**config.mk**
```make
export PLATFORM = asap7
export DESIGN_NAME = digit_serial_addsub_flat
export DESIGN_NICKNAME = d
export VERILOG_FILES = /design/src/rtl/addsub_pkg.sv /design/src/rtl/digit_serial_addsub_if.sv /design/src/rtl/ripple_digit_adder.sv /design/src/rtl/digit_serial_addsub.sv /design/src/flat_wrapper.sv
export SDC_FILE = /design/constraint.sdc
export NUM_CORES = 1
export LEC_CHECK = 0
export BUFFER_PORTS_ARGS = -buffer_cell BUFx2_ASAP7_75t_R
export CORE_MARGIN = 1
export CORE_UTILIZATION = 57
export CORNER = BC
export DETAILED_ROUTE_END_ITERATION = 12
export PLACE_DENSITY = 0.88
export SYNTH_ARGS = -nofsm -noshare
export SYNTH_HDL_FRONTEND = slang
export SYNTH_HIERARCHICAL = 1
export SYNTH_MINIMUM_KEEP_SIZE = 0
export SYNTH_SLANG_ARGS = --single-unit
```
**constraint.sdc**
```tcl
# times in ps, capacitances in fF
create_clock -name clk -period 630 [get_ports clk]
set_clock_uncertainty 5 [all_clocks]
set_input_delay 63 -clock clk [delete_from_list [all_inputs] [get_ports clk]]
set_output_delay 63 -clock clk [all_outputs]
set_load 2 [all_outputs]
```
**src/rtl/addsub_pkg.sv**
```systemverilog
// Shared types and constants for the digit-serial adder/subtractor.
// The saturation helpers are only referenced when ADDSUB_SAT_EN is defined.
package addsub_pkg;

    typedef enum logic [1:0] {
        StIdle,
        StBusy,
        StDone
    } state_e;

    // Largest positive two's-complement value of the given width (width <= 64).
    function automatic logic [63:0] sat_max(int unsigned width);
        return (64'd1 << (width - 1)) - 64'd1;
    endfunction

    // Most negative two's-complement value of the given width (width <= 64).
    function automatic logic [63:0] sat_min(int unsigned width);
        return 64'd1 << (width - 1);
    endfunction

endpackage

```
**src/rtl/digit_serial_addsub_if.sv**
```systemverilog
// Operand/result handshake bundle for digit_serial_addsub.
// The master drives operands and accepts results; the slave is the adder.
interface digit_serial_addsub_if #(
    parameter int unsigned WIDTH = 16
) ();
    logic             in_valid;
    logic             in_ready;
    logic [WIDTH-1:0] a;
    logic [WIDTH-1:0] b;
    logic             sub;
    logic             out_valid;
    logic             out_ready;
    logic [WIDTH-1:0] sum;
    logic             cout;
    logic             v;

    modport master (
        output in_valid, a, b, sub, out_ready,
        input  in_ready, out_valid, sum, cout, v
    );

    modport slave (
        input  in_valid, a, b, sub, out_ready,
        output in_ready, out_valid, sum, cout, v
    );
endinterface

```
**src/rtl/ripple_digit_adder.sv**
```systemverilog
// Combinational DIGIT-bit ripple-carry adder slice.
// c_msb_o is the carry into the top bit, used for signed overflow detection.
module ripple_digit_adder #(
    parameter int unsigned DIGIT = 4
) (
    input  logic [DIGIT-1:0] a_i,
    input  logic [DIGIT-1:0] b_i,
    input  logic             c_i,
    output logic [DIGIT-1:0] s_o,
    output logic             c_o,
    output logic             c_msb_o
);
    logic [DIGIT:0] c;

    always_comb begin
        c    = '0;
        s_o  = '0;
        c[0] = c_i;
        for (int i = 0; i < int'(DIGIT); i++) begin
            s_o[i]   = a_i[i] ^ b_i[i] ^ c[i];
            c[i + 1] = (a_i[i] & b_i[i]) | (c[i] & (a_i[i] ^ b_i[i]));
        end
    end

    assign c_o     = c[DIGIT];
    assign c_msb_o = c[DIGIT-1];
endmodule

```
**src/rtl/digit_serial_addsub.sv**
```systemverilog
// Multi-cycle two's-complement add/sub processing DIGIT bits per clock.
// Optional macro ADDSUB_SAT_EN replaces overflowing results with the signed max/min.
module digit_serial_addsub
    import addsub_pkg::*;
#(
    parameter int unsigned WIDTH = 16,
    parameter int unsigned DIGIT = 4
) (
    input  logic                 clk,
    input  logic                 rst,
    digit_serial_addsub_if.slave bus
);
    localparam int unsigned NDIG = WIDTH / DIGIT;
    localparam int unsigned CW   = (NDIG > 1) ? $clog2(NDIG) : 1;
    localparam int unsigned IW   = $clog2(WIDTH);

`ifdef ADDSUB_SAT_EN
    localparam logic [63:0] SatMax64 = sat_max(WIDTH);
    localparam logic [63:0] SatMin64 = sat_min(WIDTH);
`endif

    state_e           state_q, state_d;
    logic [WIDTH-1:0] a_q, a_d;
    logic [WIDTH-1:0] b_q, b_d;
    logic [WIDTH-1:0] res_q, res_d;
    logic [WIDTH-1:0] sum_q, sum_d;
    logic [CW-1:0]    cnt_q, cnt_d;
    logic             carry_q, carry_d;
    logic             cout_q, cout_d;
    logic             v_q, v_d;
    logic             in_ready_q, in_ready_d;
    logic             out_valid_q, out_valid_d;

    logic [IW-1:0]    idx;
    logic [DIGIT-1:0] dig_sum;
    logic             dig_cout;
    logic             dig_cmsb;
    logic             last_dig;

    assign idx      = IW'(cnt_q) * IW'(DIGIT);
    assign last_dig = (cnt_q == CW'(NDIG - 1));

    ripple_digit_adder #(
        .DIGIT(DIGIT)
    ) u_digit (
        .a_i    (a_q[idx +: DIGIT]),
        .b_i    (b_q[idx +: DIGIT]),
        .c_i    (carry_q),
        .s_o    (dig_sum),
        .c_o    (dig_cout),
        .c_msb_o(dig_cmsb)
    );

    always_comb begin
        state_d     = state_q;
        a_d         = a_q;
        b_d         = b_q;
        res_d       = res_q;
        sum_d       = sum_q;
        cnt_d       = cnt_q;
        carry_d     = carry_q;
        cout_d      = cout_q;
        v_d         = v_q;
        out_valid_d = out_valid_q;

        unique case (state_q)
            StIdle: begin
                out_valid_d = 1'b0;
                if (bus.in_valid) begin
                    a_d     = bus.a;
                    b_d     = bus.b ^ {WIDTH{bus.sub}};
                    carry_d = bus.sub;
                    cnt_d   = '0;
                    state_d = StBusy;
                end
            end
            StBusy: begin
                res_d[idx +: DIGIT] = dig_sum;
                carry_d             = dig_cout;
                cnt_d               = cnt_q + CW'(1);
                if (last_dig) begin
                    state_d = StDone;
                    sum_d   = res_d;
                    cout_d  = dig_cout;
                    v_d     = dig_cmsb ^ dig_cout;
`ifdef ADDSUB_SAT_EN
                    if (dig_cmsb ^ dig_cout) begin
                        sum_d = a_q[WIDTH-1] ? SatMin64[WIDTH-1:0] : SatMax64[WIDTH-1:0];
                    end
`endif
                end
            end
            StDone: begin
                // out_valid rises one cycle after DONE entry, giving NDIG+1 latency
                if (out_valid_q && bus.out_ready) begin
                    state_d     = StIdle;
                    out_valid_d = 1'b0;
                end else begin
                    out_valid_d = 1'b1;
                end
            end
            default: begin
                state_d     = StIdle;
                out_valid_d = 1'b0;
            end
        endcase

        in_ready_d = (state_d == StIdle);
    end

    always_ff @(posedge clk) begin
        if (rst) begin
            state_q     <= StIdle;
            a_q         <= '0;
            b_q         <= '0;
            res_q       <= '0;
            sum_q       <= '0;
            cnt_q       <= '0;
            carry_q     <= 1'b0;
            cout_q      <= 1'b0;
            v_q         <= 1'b0;
            in_ready_q  <= 1'b1;
            out_valid_q <= 1'b0;
        end else begin
            state_q     <= state_d;
            a_q         <= a_d;
            b_q         <= b_d;
            res_q       <= res_d;
            sum_q       <= sum_d;
            cnt_q       <= cnt_d;
            carry_q     <= carry_d;
            cout_q      <= cout_d;
            v_q         <= v_d;
            in_ready_q  <= in_ready_d;
            out_valid_q <= out_valid_d;
        end
    end

    assign bus.in_ready  = in_ready_q;
    assign bus.out_valid = out_valid_q;
    assign bus.sum       = sum_q;
    assign bus.cout      = cout_q;
    assign bus.v         = v_q;
endmodule

```
**src/flat_wrapper.sv**
```systemverilog
// flat-port wrapper written by rule: the top's interface ports become plain ports
module digit_serial_addsub_flat import addsub_pkg::*;
#(
    parameter int unsigned WIDTH = 16,
    parameter int unsigned DIGIT = 4
)
  (clk, rst, bus_in_valid, bus_a, bus_b, bus_sub, bus_out_ready, bus_in_ready, bus_out_valid, bus_sum, bus_cout, bus_v);
  digit_serial_addsub_if #(.WIDTH(WIDTH)) bus_i ();
  input  logic clk;
  input  logic rst;
  input wire logic [$bits(bus_i.in_valid)-1:0] bus_in_valid;
  input wire logic [$bits(bus_i.a)-1:0] bus_a;
  input wire logic [$bits(bus_i.b)-1:0] bus_b;
  input wire logic [$bits(bus_i.sub)-1:0] bus_sub;
  input wire logic [$bits(bus_i.out_ready)-1:0] bus_out_ready;
  output wire logic [$bits(bus_i.in_ready)-1:0] bus_in_ready;
  output wire logic [$bits(bus_i.out_valid)-1:0] bus_out_valid;
  output wire logic [$bits(bus_i.sum)-1:0] bus_sum;
  output wire logic [$bits(bus_i.cout)-1:0] bus_cout;
  output wire logic [$bits(bus_i.v)-1:0] bus_v;
  assign bus_i.in_valid = bus_in_valid;
  assign bus_i.a = bus_a;
  assign bus_i.b = bus_b;
  assign bus_i.sub = bus_sub;
  assign bus_i.out_ready = bus_out_ready;
  assign bus_in_ready = bus_i.in_ready;
  assign bus_out_valid = bus_i.out_valid;
  assign bus_sum = bus_i.sum;
  assign bus_cout = bus_i.cout;
  assign bus_v = bus_i.v;
  digit_serial_addsub #(.WIDTH(WIDTH), .DIGIT(DIGIT)) u_core (.clk(clk), .rst(rst), .bus(bus_i));
endmodule
```
Word level (Yosys, flattened, before mapping)
Cells that the tools add are included.
- flip-flop bits (word level): 73
- bits of input ports: 37
- output and inout port bits: 20
- word-level logic and storage cells: 61
- $add $sub $neg: 2
- eq/ne operators: 4
- shift operators: 4
- muxes and demuxes: 11
- bitwise operators: 22
- reduce and logical (&&, ||, !) cells: 7
- operators by type and width (kind ; count):
    variable part select 16 x 5 -> 4 bit ; 2
    bitwise mux 16 bit ; 1
    variable shift 4 x 6 -> 16 bit, first input constant ; 1
    variable part select 4 x 6 -> 16 bit ; 1
    XOR 16 bit ; 1
    XOR 1 bit ; 9
    bitwise AND 1 bit ; 8
    two-way mux 2 bit ; 4
    negation 4 -> 6 bit ; 1
    one-hot mux 2 bit (3 select lines) ; 1
    AND reduction 2 bit ; 3
    == test 2 bit, second input constant ; 2
    logical NOT 2 bit ; 2
    bitwise OR 1 bit ; 4
    one-hot mux 1 bit (2 select lines) ; 2
    one-hot mux 2 bit (2 select lines) ; 1
    adder 2 x 1 -> 2 bit, second input constant ; 1
    == test 2 x 1 -> 1 bit, second input constant ; 1
    two-way mux 1 bit ; 2
    inequality test 2 bit, second input constant ; 1
    nonzero test 2 bit ; 1
    logical AND 1 bit ; 1

Depth between registers and ports, before layout
Gate-level depths: netlist (run 1).
- depth in word-level cells: 11
- mapped depth: 16
- mapped depth without buffers: 14

Cells and area by module
Netlist (run 1), hierarchy kept.
- modules (own cells, without submodules) (module ; instances ; cells an instance ; area an instance (µm²) ; sequential area each (µm²)):
    digit_serial_addsub ; 1 ; 368 ; 50.082 ; 20.120
    ripple_digit_adder ; 1 ; 12 ; 1.400 ; 0.000

Least setup slack after synthesis (run 1)
No wires, ideal clock.
- path kind: reg2reg
- from: reg u_core.cnt_q[0]
- to: reg u_core.res_q[11]
- setup time: 10.1 ps
- arrival: 334.8 ps
- required time: 614.9 ps
- path slack: 280.1 ps
- cell stages (with the launch flop): 16
- buffers on the path: 2
- period minus slack after synthesis: 349.9 ps
- cell sequence: DFFHQNx1 -> BUFx6f -> INVx2 -> BUFx2 -> OA211x2 -> AO21x1 -> FAx1 -> INVx3 -> FAx1 -> INVx3 -> FAx1 -> INVx3 -> FAx1 -> INVx3 -> OR5x1 -> OA211x2
- longest elaborated chain between the ends: 11
- elaborated cells between the ends (all ways): 23
- classes of those cells: 1 x add/sub; 4 x shift; 1 x mux; 17 x bitwise
- RTL lines (element ; line ; RTL):
    start: declaration ; digit_serial_addsub.sv:27 ; logic [CW-1:0] cnt_q, cnt_d;
    start signal: assignment ; digit_serial_addsub.sv:130 ; cnt_q <= cnt_d;
    variable part select 16 x 5 -> 4 bit, on equally long branches ; digit_serial_addsub.sv:46, digit_serial_addsub.sv:47 ;
    XOR 1 bit ; ripple_digit_adder.sv:21 ; c[i + 1] = (a_i[i] & b_i[i]) | (c[i] & (a_i[i] ^ b_i[i]));
    bitwise AND 1 bit ; ripple_digit_adder.sv:21 ;
    bitwise OR 1 bit ; ripple_digit_adder.sv:21 ;
    bitwise AND 1 bit ; ripple_digit_adder.sv:21 ;
    bitwise OR 1 bit ; ripple_digit_adder.sv:21 ;
    bitwise AND 1 bit ; ripple_digit_adder.sv:21 ;
    bitwise OR 1 bit * ; ripple_digit_adder.sv:21 ;
    named net u_core.dig_cmsb ; digit_serial_addsub.sv:37 ; logic dig_cmsb;
    XOR 1 bit * ; ripple_digit_adder.sv:20 ; s_o[i] = a_i[i] ^ b_i[i] ^ c[i];
    named net u_core.dig_sum[3] ; digit_serial_addsub.sv:35 ; logic [DIGIT-1:0] dig_sum;
    variable part select 4 x 6 -> 16 bit * ; digit_serial_addsub.sv:78 ; res_d[idx +: DIGIT] = dig_sum;
    bitwise mux 16 bit * ; digit_serial_addsub.sv:78 ;
    end signal: assignment ; digit_serial_addsub.sv:128 ; res_q <= res_d;
    end: declaration ; digit_serial_addsub.sv:25 ; logic [WIDTH-1:0] res_q, res_d;
The timed path passes the listed nets; every way through them passes the cells marked *.
A chain may end at the register's enable or synchronous reset.

Worst setup path in the final report (run 1)
- from: reg u_core.cnt_q[1]
- to: reg u_core.sum_q[15], in the netlist u_core/bus.sum[15]
- longest elaborated chain between the ends: 11
- elaborated cells between the ends (all ways): 25
- classes of those cells: 1 x add/sub; 1 x eq/ne; 4 x shift; 1 x mux; 17 x bitwise; 1 x reduce/logical
- RTL lines (element ; line ; RTL):
    variable part select 16 x 5 -> 4 bit, on equally long branches ; digit_serial_addsub.sv:46, digit_serial_addsub.sv:47 ;
    XOR 1 bit ; ripple_digit_adder.sv:21 ;
    bitwise AND 1 bit ; ripple_digit_adder.sv:21 ;
    bitwise OR 1 bit ; ripple_digit_adder.sv:21 ;
    bitwise AND 1 bit ; ripple_digit_adder.sv:21 ;
    bitwise OR 1 bit ; ripple_digit_adder.sv:21 ;
    bitwise AND 1 bit ; ripple_digit_adder.sv:21 ;
    bitwise OR 1 bit * ; ripple_digit_adder.sv:21 ;
    named net u_core.dig_cmsb ; digit_serial_addsub.sv:37 ;
    XOR 1 bit * ; ripple_digit_adder.sv:20 ;
    named net u_core.dig_sum[3] ; digit_serial_addsub.sv:35 ;
    variable part select 4 x 6 -> 16 bit * ; digit_serial_addsub.sv:78 ;
    bitwise mux 16 bit * ; digit_serial_addsub.sv:78 ;
    end signal: assignment ; digit_serial_addsub.sv:129 ; sum_q <= sum_d;
    end: declaration ; digit_serial_addsub.sv:26 ; logic [WIDTH-1:0] sum_q, sum_d;
Marked as above.

==> results of run 1 <==
## power by group
part / internal, uW / switching (uW) / leakage, uW
sequential: 176 / 9.74 / 0.0112
combinational: 34.6 / 31.9 / 0.0221
clock: 78.4 / 63.6 / 0.00178
## worst min path at each step
stage	to	slack [ps]	depth (start not counted)
finish	u_core/a_q[11]$_SDFFE_PP0P_	29	2
global route	u_core/a_q[14]$_SDFFE_PP0P_	26	2
CTS	u_core/a_q[9]$_SDFFE_PP0P_	29	2
detailed placement	u_core/bus.sum[2]$_SDFFE_PP0P_	35	1
global placement	u_core/bus.sum[8]$_SDFFE_PP0P_	35	1
floorplan	u_core/bus.sum[0]$_SDFFE_PP0P_	34	1
## registers in the layout, summed over array words and instances (netlist names)
register,count
u_core/res_q,12
u_core/a_q,16
u_core/state_q,2
u_core/b_q,16
u_core/bus.sum,16
u_core/bus.cout,1
u_core/bus.v,1
u_core/bus.in_ready,1
u_core/carry_q,1
u_core/cnt_q,2
u_core/bus.out_valid,1
## critical path, stage by stage, from the launching register on
cell	delay (ps)
DFFHQNx1	114
INVx1	76
OAI21x1	22
AO21x1	22
FAx1	22
INVx3	9
FAx1	18
INVx3	9
FAx1	19
INVx3	11
FAx1	45
INVx3	13
INVx1	7
OR4x1	28
AOI21x1	9
## metrics by stage
| stage | area (um^2) | utilization |
|---|---|---|
| after global placement | 54.6 | 0.629 |
| after global routing | 56.7 | 0.653 |
| after floorplan | 51.5 | - |
| after detailed placement | 54.6 | 0.629 |
| after CTS | 56.7 | 0.653 |
| final | 56.7 | 0.653 |
## cell families (layout without fill, tap and decap cells)
family                   after synthesis  in the layout  synth area share
flip-flops                            69             69             0.391
AO/OA/AOI/OAI                        101            101             0.252
XOR/XNOR                              17             17            0.0530
adder cells (fa/ha/maj)                4              4            0.0159
buffers and inverters                 95            129             0.112
AND/OR/NAND/NOR                       94             94             0.176
## cell type report
class / count / share of cell area
multi-input combinational: 216 / 0.451
sequential: 69 / 0.355
timing repair buffer: 56 / 0.0721
inverter: 58 / 0.0497
tap: 68 / 0.0350
clock buffer: 13 / 0.0332
clock inverter: 2 / 0.00360
## routing by layer
metal / part of all wire / GRT usage / vias up
M6: 0 / 0 / 0
M7: 0 / 0 / -
M3: 0.49 / 0.155 / 214
M1: - / - / 1355
M5: 0.037 / 0.0278 / 0
M2: 0.38 / 0.178 / 1778
M4: 0.10 / 0.0290 / 30
## synthesized netlist by cell type, drive strengths merged
cell type	instances	share of area
BUF	37	0.058
AO31	4	0.018
AO21	9	0.015
AOI21	6	0.014
OA21	2	0.0040
NAND2	42	0.071
INV	58	0.055
OR2	9	0.017
AO211	1	0.0045
OR3	3	0.0054
NAND3	1	0.0057
AO221	1	0.0028
OR5	4	0.0091
OA211	56	0.13
DFFHQN	69	0.39
OA31	1	0.0042
FA	4	0.016
AND3	5	0.0085
OR4	14	0.028
NOR2	1	0.0017
XOR2	17	0.053
AOI211	13	0.044
OAI21	8	0.018
AND4	15	0.030
==> run_results.csv, run 1 <==
group,metric,value,unit
clock_tree,cts_buffers,9,
timing,setup_viol,0,
route,via_count,3377,
finish,multi_input_area,25.6,um^2
yosys,ys_warn_count,34,
floorplan,dieWidth,11.5,um
pwr,p_total,394,uW
timing,hold_viol_final,0,
critical_path,worstPathArrival,478,ps
timing,maxSlewHeadroom,0.217,
timing,fmax,2.22,GHz
pwr,powerDensity,6950,nW/um^2
clock_tree,clk_latency,47,ps
run,drv_cap,0,
pwr,ir_worst_vdd,2.27,mV
route,wl,849,um
clock_tree,clk_pin_slew,27,ps
timing,fin_hold_ws,29.2,ps
critical_path,start_kind,"register",
timing,finalSetupTns,0,ps
critical_path,rr_worst_depth,14,
finish,final_common_cell,"DFFHQNx1",
timing,fin_crit_sh,0.714,
floorplan,row_count,34,
route,m4WireLength,85,um
finish,fin_nets,451,
critical_path,worstReg2RegEnd,"u_core/bus.sum[15]$_SDFFE_PP0P_",
yosys,syn_nets,421,
critical_path,r2r-start,"u_core/cnt_q[1]$_SDFFE_PP0P_",
critical_path,cp-startpoint,"u_core/cnt_q[1]$_SDFFE_PP0P_",
floorplan,io_pins,57,
clock_tree,cts_max_level,3,
place,portBuffers,56,
timing,rsz0062_at_grt,"false",
clock_tree,cts_hold_buf,0,
global_routing,grt_max_degree,65,
finish,final.fill_count,437,
critical_path,worst_ep_required_time,658,ps
clock_tree,cts_tree,"built",
route,vias_per_cell,7.01,
timing,finalWorstSetupSlack,180,ps
yosys,post_synth_num_cell_types,30,
clock_tree,cts_buffer_depth,2,
finish,final_cell_mix,"DFFHQNx1 (69), BUFx2 (65), OA211x2 (56)",
global_routing,grt.overflow.total,0,
global_routing,grt_pass1_wl,1.43,mm
global_routing,grt_pass1_vias,3195,
finish,stdcell_count,482,
timing,worst_pin_slew,250,ps
route,wl_m3,412,um
yosys,syn-cell-area,51.5,um^2
yosys,synthesis.area_per_instance,0.135,um^2
pwr,leakagePower,0.0351,uW
finish,seq_area,20.1,um^2
timing,min_period,450,ps
route,m2_length,320,um
outcome,status,"finished clean",
hold_path,holdCritPathClass,"in -> reg",
route,ant_nets,0,
critical_path,cp-end-kind,"register",
finish,layout-drive-gt1-share,0.420,
hold_path,worstHoldStart,"bus_a[11]",
route,wl_per_cell,1.76,um
route,drtIter0Drc,152,
yosys,syn_inst,380,
place,pre_cts_slack,181,ps
timing,final_max_slew_viol_count,0,
place,place_hpwl,589,um
floorplan,initial_utilization,0.593,
floorplan,fp.coreArea,86.8,um^2
critical_path,rrSetupSlack,180,ps
clock_tree,ctsResizeCount,0,
critical_path,endpoint,"u_core/bus.sum[15]$_SDFFE_PP0P_",
critical_path,cp_max_fo,34,
clock_tree,cts_sinks,69,
floorplan,design.die.area,132,um^2
place,gp_congestion,0.549,
route,dr.pass1.iters,4,
global_routing,grt_usage,0.0794,
yosys,seq_area_frac_synth,0.391,
floorplan,die_h,11.5,um
finish,area_delta_synth_final,10.1,%
place,dp_cells,467,
clock_tree,clock-root-buffer,"BUFx2",
route,drc,0,
yosys,ys_seq_elements,69,
critical_path,critPathKind,"reg -> reg",
clock_tree,postCtsSetupRepairBufs,0,
finish,antennaDiodeCount,0,
Power figures use the tool's default switching activity.
==> run 2: changes to the inputs <==
--- a/config.mk
+++ b/config.mk
@@ -5,12 +5,13 @@
 export SDC_FILE = /design/constraint.sdc
 export NUM_CORES = 1
 export LEC_CHECK = 0
+export ABC_AREA = 1
 export BUFFER_PORTS_ARGS = -buffer_cell BUFx2_ASAP7_75t_R
 export CORE_MARGIN = 1
-export CORE_UTILIZATION = 57
+export CORE_UTILIZATION = 53
 export CORNER = BC
 export DETAILED_ROUTE_END_ITERATION = 12
-export PLACE_DENSITY = 0.88
+export PLACE_DENSITY = 0.85
 export SYNTH_ARGS = -nofsm -noshare
 export SYNTH_HDL_FRONTEND = slang
 export SYNTH_HIERARCHICAL = 1
==> constraint.sdc (replaced) <==
# times in ps, capacitances in fF
create_clock -name clk -period 381 [get_ports clk]
set_clock_uncertainty 5 [all_clocks]
set_input_delay 38.1 -clock clk [delete_from_list [all_inputs] [get_ports clk]]
set_output_delay 38.1 -clock clk [all_outputs]
set_load 2 [all_outputs]
==> run_results.csv, run 2 <==
group,metric,value,unit
outcome,status,"finished clean",
clock_tree,clk_pin_slew,28,ps
route,via_count,3643,
clock_tree,postCtsSetupRepairBufs,0,
critical_path,worst_ep_required_time,414,ps
critical_path,cp_cell_sequence,"INVx2 > NOR2x2 > AOI22x1 > NAND2x1 > FAx1 > INVx3 > FAx1 > INVx3 > FAx1 > INVx3 > FAx1 > INVx3 > INVx1 > NAND2x1 > AOI21x1 > NOR2x2",
pwr,p_total,698,uW
finish,final_cell_mix,"BUFx2 (81), DFFHQNx1 (68), NAND2x1 (61)",
global_routing,grt_usage,0.0799,
global_routing,grt.overflow.total,0,
timing,hold_viol_final,0,
floorplan,die_h,12.5,um
place,place_hpwl,682,um
yosys,synthArstFlopShare,0,
critical_path,cpPeakStageDelay,66,ps
yosys,post_synth_num_cell_types,23,
critical_path,crit_family,"adder cells",
yosys,ys_seq_elements,69,
timing,final_max_slew_viol_count,0,
yosys,synthesis.area_per_instance,0.129,um^2
timing,fmax,2.76,GHz
global_routing,grt_pass1_vias,3629,
yosys,yosys-top-cells-count,"DFFHQNx1 (69), NAND2x1 (61), OAI21x1 (59)",
pwr,leakagePower,0.0392,uW
timing,setup_viol,0,
finish,layout-drive-gt1-share,0.322,
yosys,synthAdderAreaFrac,0.0140,
clock_tree,cts_tree,"built",
finish,area_delta_synth_final,12.1,%
clock_tree,cts_buffers,9,
finish,fin_nets,557,
place,portBuffers,56,
critical_path,rr_worst_depth,16,
route,vias_per_cell,6.10,
yosys,synth_comb_area_leader,"compound AO/OA/AOI/OAI gates",
pwr,powerDensity,10700,nW/um^2
route,wl,918,um
yosys,synth_top_area_frac,0.344,
finish,antennaDiodeCount,0,
route,drc,0,
floorplan,dieWidth,12.5,um
timing,finalSetupTns,0,ps
route,drtIter0Drc,55,
pwr,ir_worst_vdd,3.47,mV
route,wl_per_cell,1.54,um
floorplan,io_pins,57,
clock_tree,clk_latency,48,ps
timing,fin_crit_sh,0.952,
critical_path,cp_slowest_cell,"DFFHQNx2",
clock_tree,clock-root-buffer,"BUFx2",
route,dr.pass1.iters,2,
finish,final_common_cell,"BUFx2",
hold_path,min_path_cells,4,
floorplan,design.die.area,156,um^2
timing,maxSlewHeadroom,0.572,
floorplan,initial_utilization,0.546,
timing,min_period,363,ps
critical_path,worstPathArrival,396,ps
yosys,syn_nets,495,
place,gp_congestion,0.543,
floorplan,row_count,38,
critical_path,cp-end-kind,"register",
yosys,syn-cell-area,58.4,um^2
critical_path,critPathKind,"reg -> reg",
global_routing,grt_pass1_wl,1.60,mm
yosys,netlist_top_cells_area,"DFFHQNx1 (34%), OAI21x1 (12%), NAND2x1 (9.1%)",
run,drv_cap,0,
yosys,yosysMostFrequentCell,"DFFHQNx1",
yosys,synth_xor_area_frac,0.0467,
clock_tree,cts_max_level,3,
finish,final.fill_count,546,
finish,final_util,0.612,
yosys,seq_area_frac_synth,0.344,
timing,rsz0062_at_grt,"false",
critical_path,worst-path-stages,16,
clock_tree,cts_sinks,69,
hold_path,holdCritPathClass,"in -> reg",
global_routing,grt_max_degree,35,
timing,worst_pin_slew,137,ps
yosys,synth_top_area_cell,"DFFHQNx1",
critical_path,cp_max_fo,10,
clock_tree,cts_buffer_depth,2,
critical_path,start_kind,"register",
yosys,synth_compound_area_frac,0.260,
yosys,synth-simple-area-share,0.227,
critical_path,worst-path-buf-inv,6,
yosys,synthFlopType,"DFFHQNx1",
timing,fin_hold_ws,8.25,ps
floorplan,fp.coreArea,107,um^2
yosys,ys_warn_count,34,
route,ant_nets,0,
yosys,syn_inst,454,
==> run 2: final timing paths <==
kind / to / start / slack, ps
setup / recovery: u_core/bus.sum[11]$_SDFFE_PP0P_ / u_core/cnt_q[1]$_SDFFE_PP0P_ / 18
hold / removal: u_core/bus.out_valid$_SDFFE_PP0N_ / bus_out_ready / 8
setup reg to reg: u_core/bus.sum[11]$_SDFFE_PP0P_ / u_core/cnt_q[1]$_SDFFE_PP0P_ / 18
hold reg to reg: u_core/a_q[8]$_SDFFE_PP0P_ / u_core/a_q[8]$_SDFFE_PP0P_ / 32
==> run 2: per-layer routing <==
layer  vias to the layer above  global-route usage  wire, um
M1                        1532                   -         -
M2                        1927               0.163       332
M3                         149               0.167       482
M4                          35              0.0319        71
M5                           0              0.0265        32
M6                           0                   0         0
M7                           -                   0         0
==> run 2: where the power goes <==
group	internal, uW	switching, uW
logic	71.8	115
registers	296	13.8
clock network	96.8	104
==> run 2: stage by stage <==
stage / cell area [um^2] / cells / setup slack [ps]
after global routing: 65.5 / 597 / 7.89
after detailed placement: 62.5 / 565 / 13.1
final: 65.5 / 597 / 18.3
after global placement: 62.5 / 565 / 20.4
after floorplan: 58.4 / 454 / 29.9
after CTS: 65.4 / 597 / 11.9
==> run 2: layout make-up <==
type	instances	area (um^2)	area share
clock buffer	13	1.47	0.0225
clock inverter	3	0.277	0.00423
timing repair buffer	79	5.98	0.0913
sequential	69	20.1	0.308
tap	76	2.22	0.0339
multi-input combinational	289	32.1	0.491
inverter	68	3.27	0.0499
==> run 2: what timing repair did <==
item / 4_1_cts / 5_1_grt
endpoints found under the setup margin: 0 / 4
hold buffers: 16 / 0
gates resized for setup: 0 / 1
endpoints found under the hold margin: 16 / 0
==> run 2: worst min-delay path, delay by kind of cell <==
kind | cells | cell delay (ps)
AO/OA/AOI/OAI | 1 | 7
buffers and inverters | 1 | 10
AND/OR/NAND/NOR | 2 | 18
==> run 2: cells by family after synthesis <==
| kind of cell | Yosys count |
|---|---|
| compound gates | 130 |
| simple gates | 138 |
| flops | 69 |
| xor+xnor | 17 |
| buf+inv | 96 |
| fa+ha+maj | 4 |
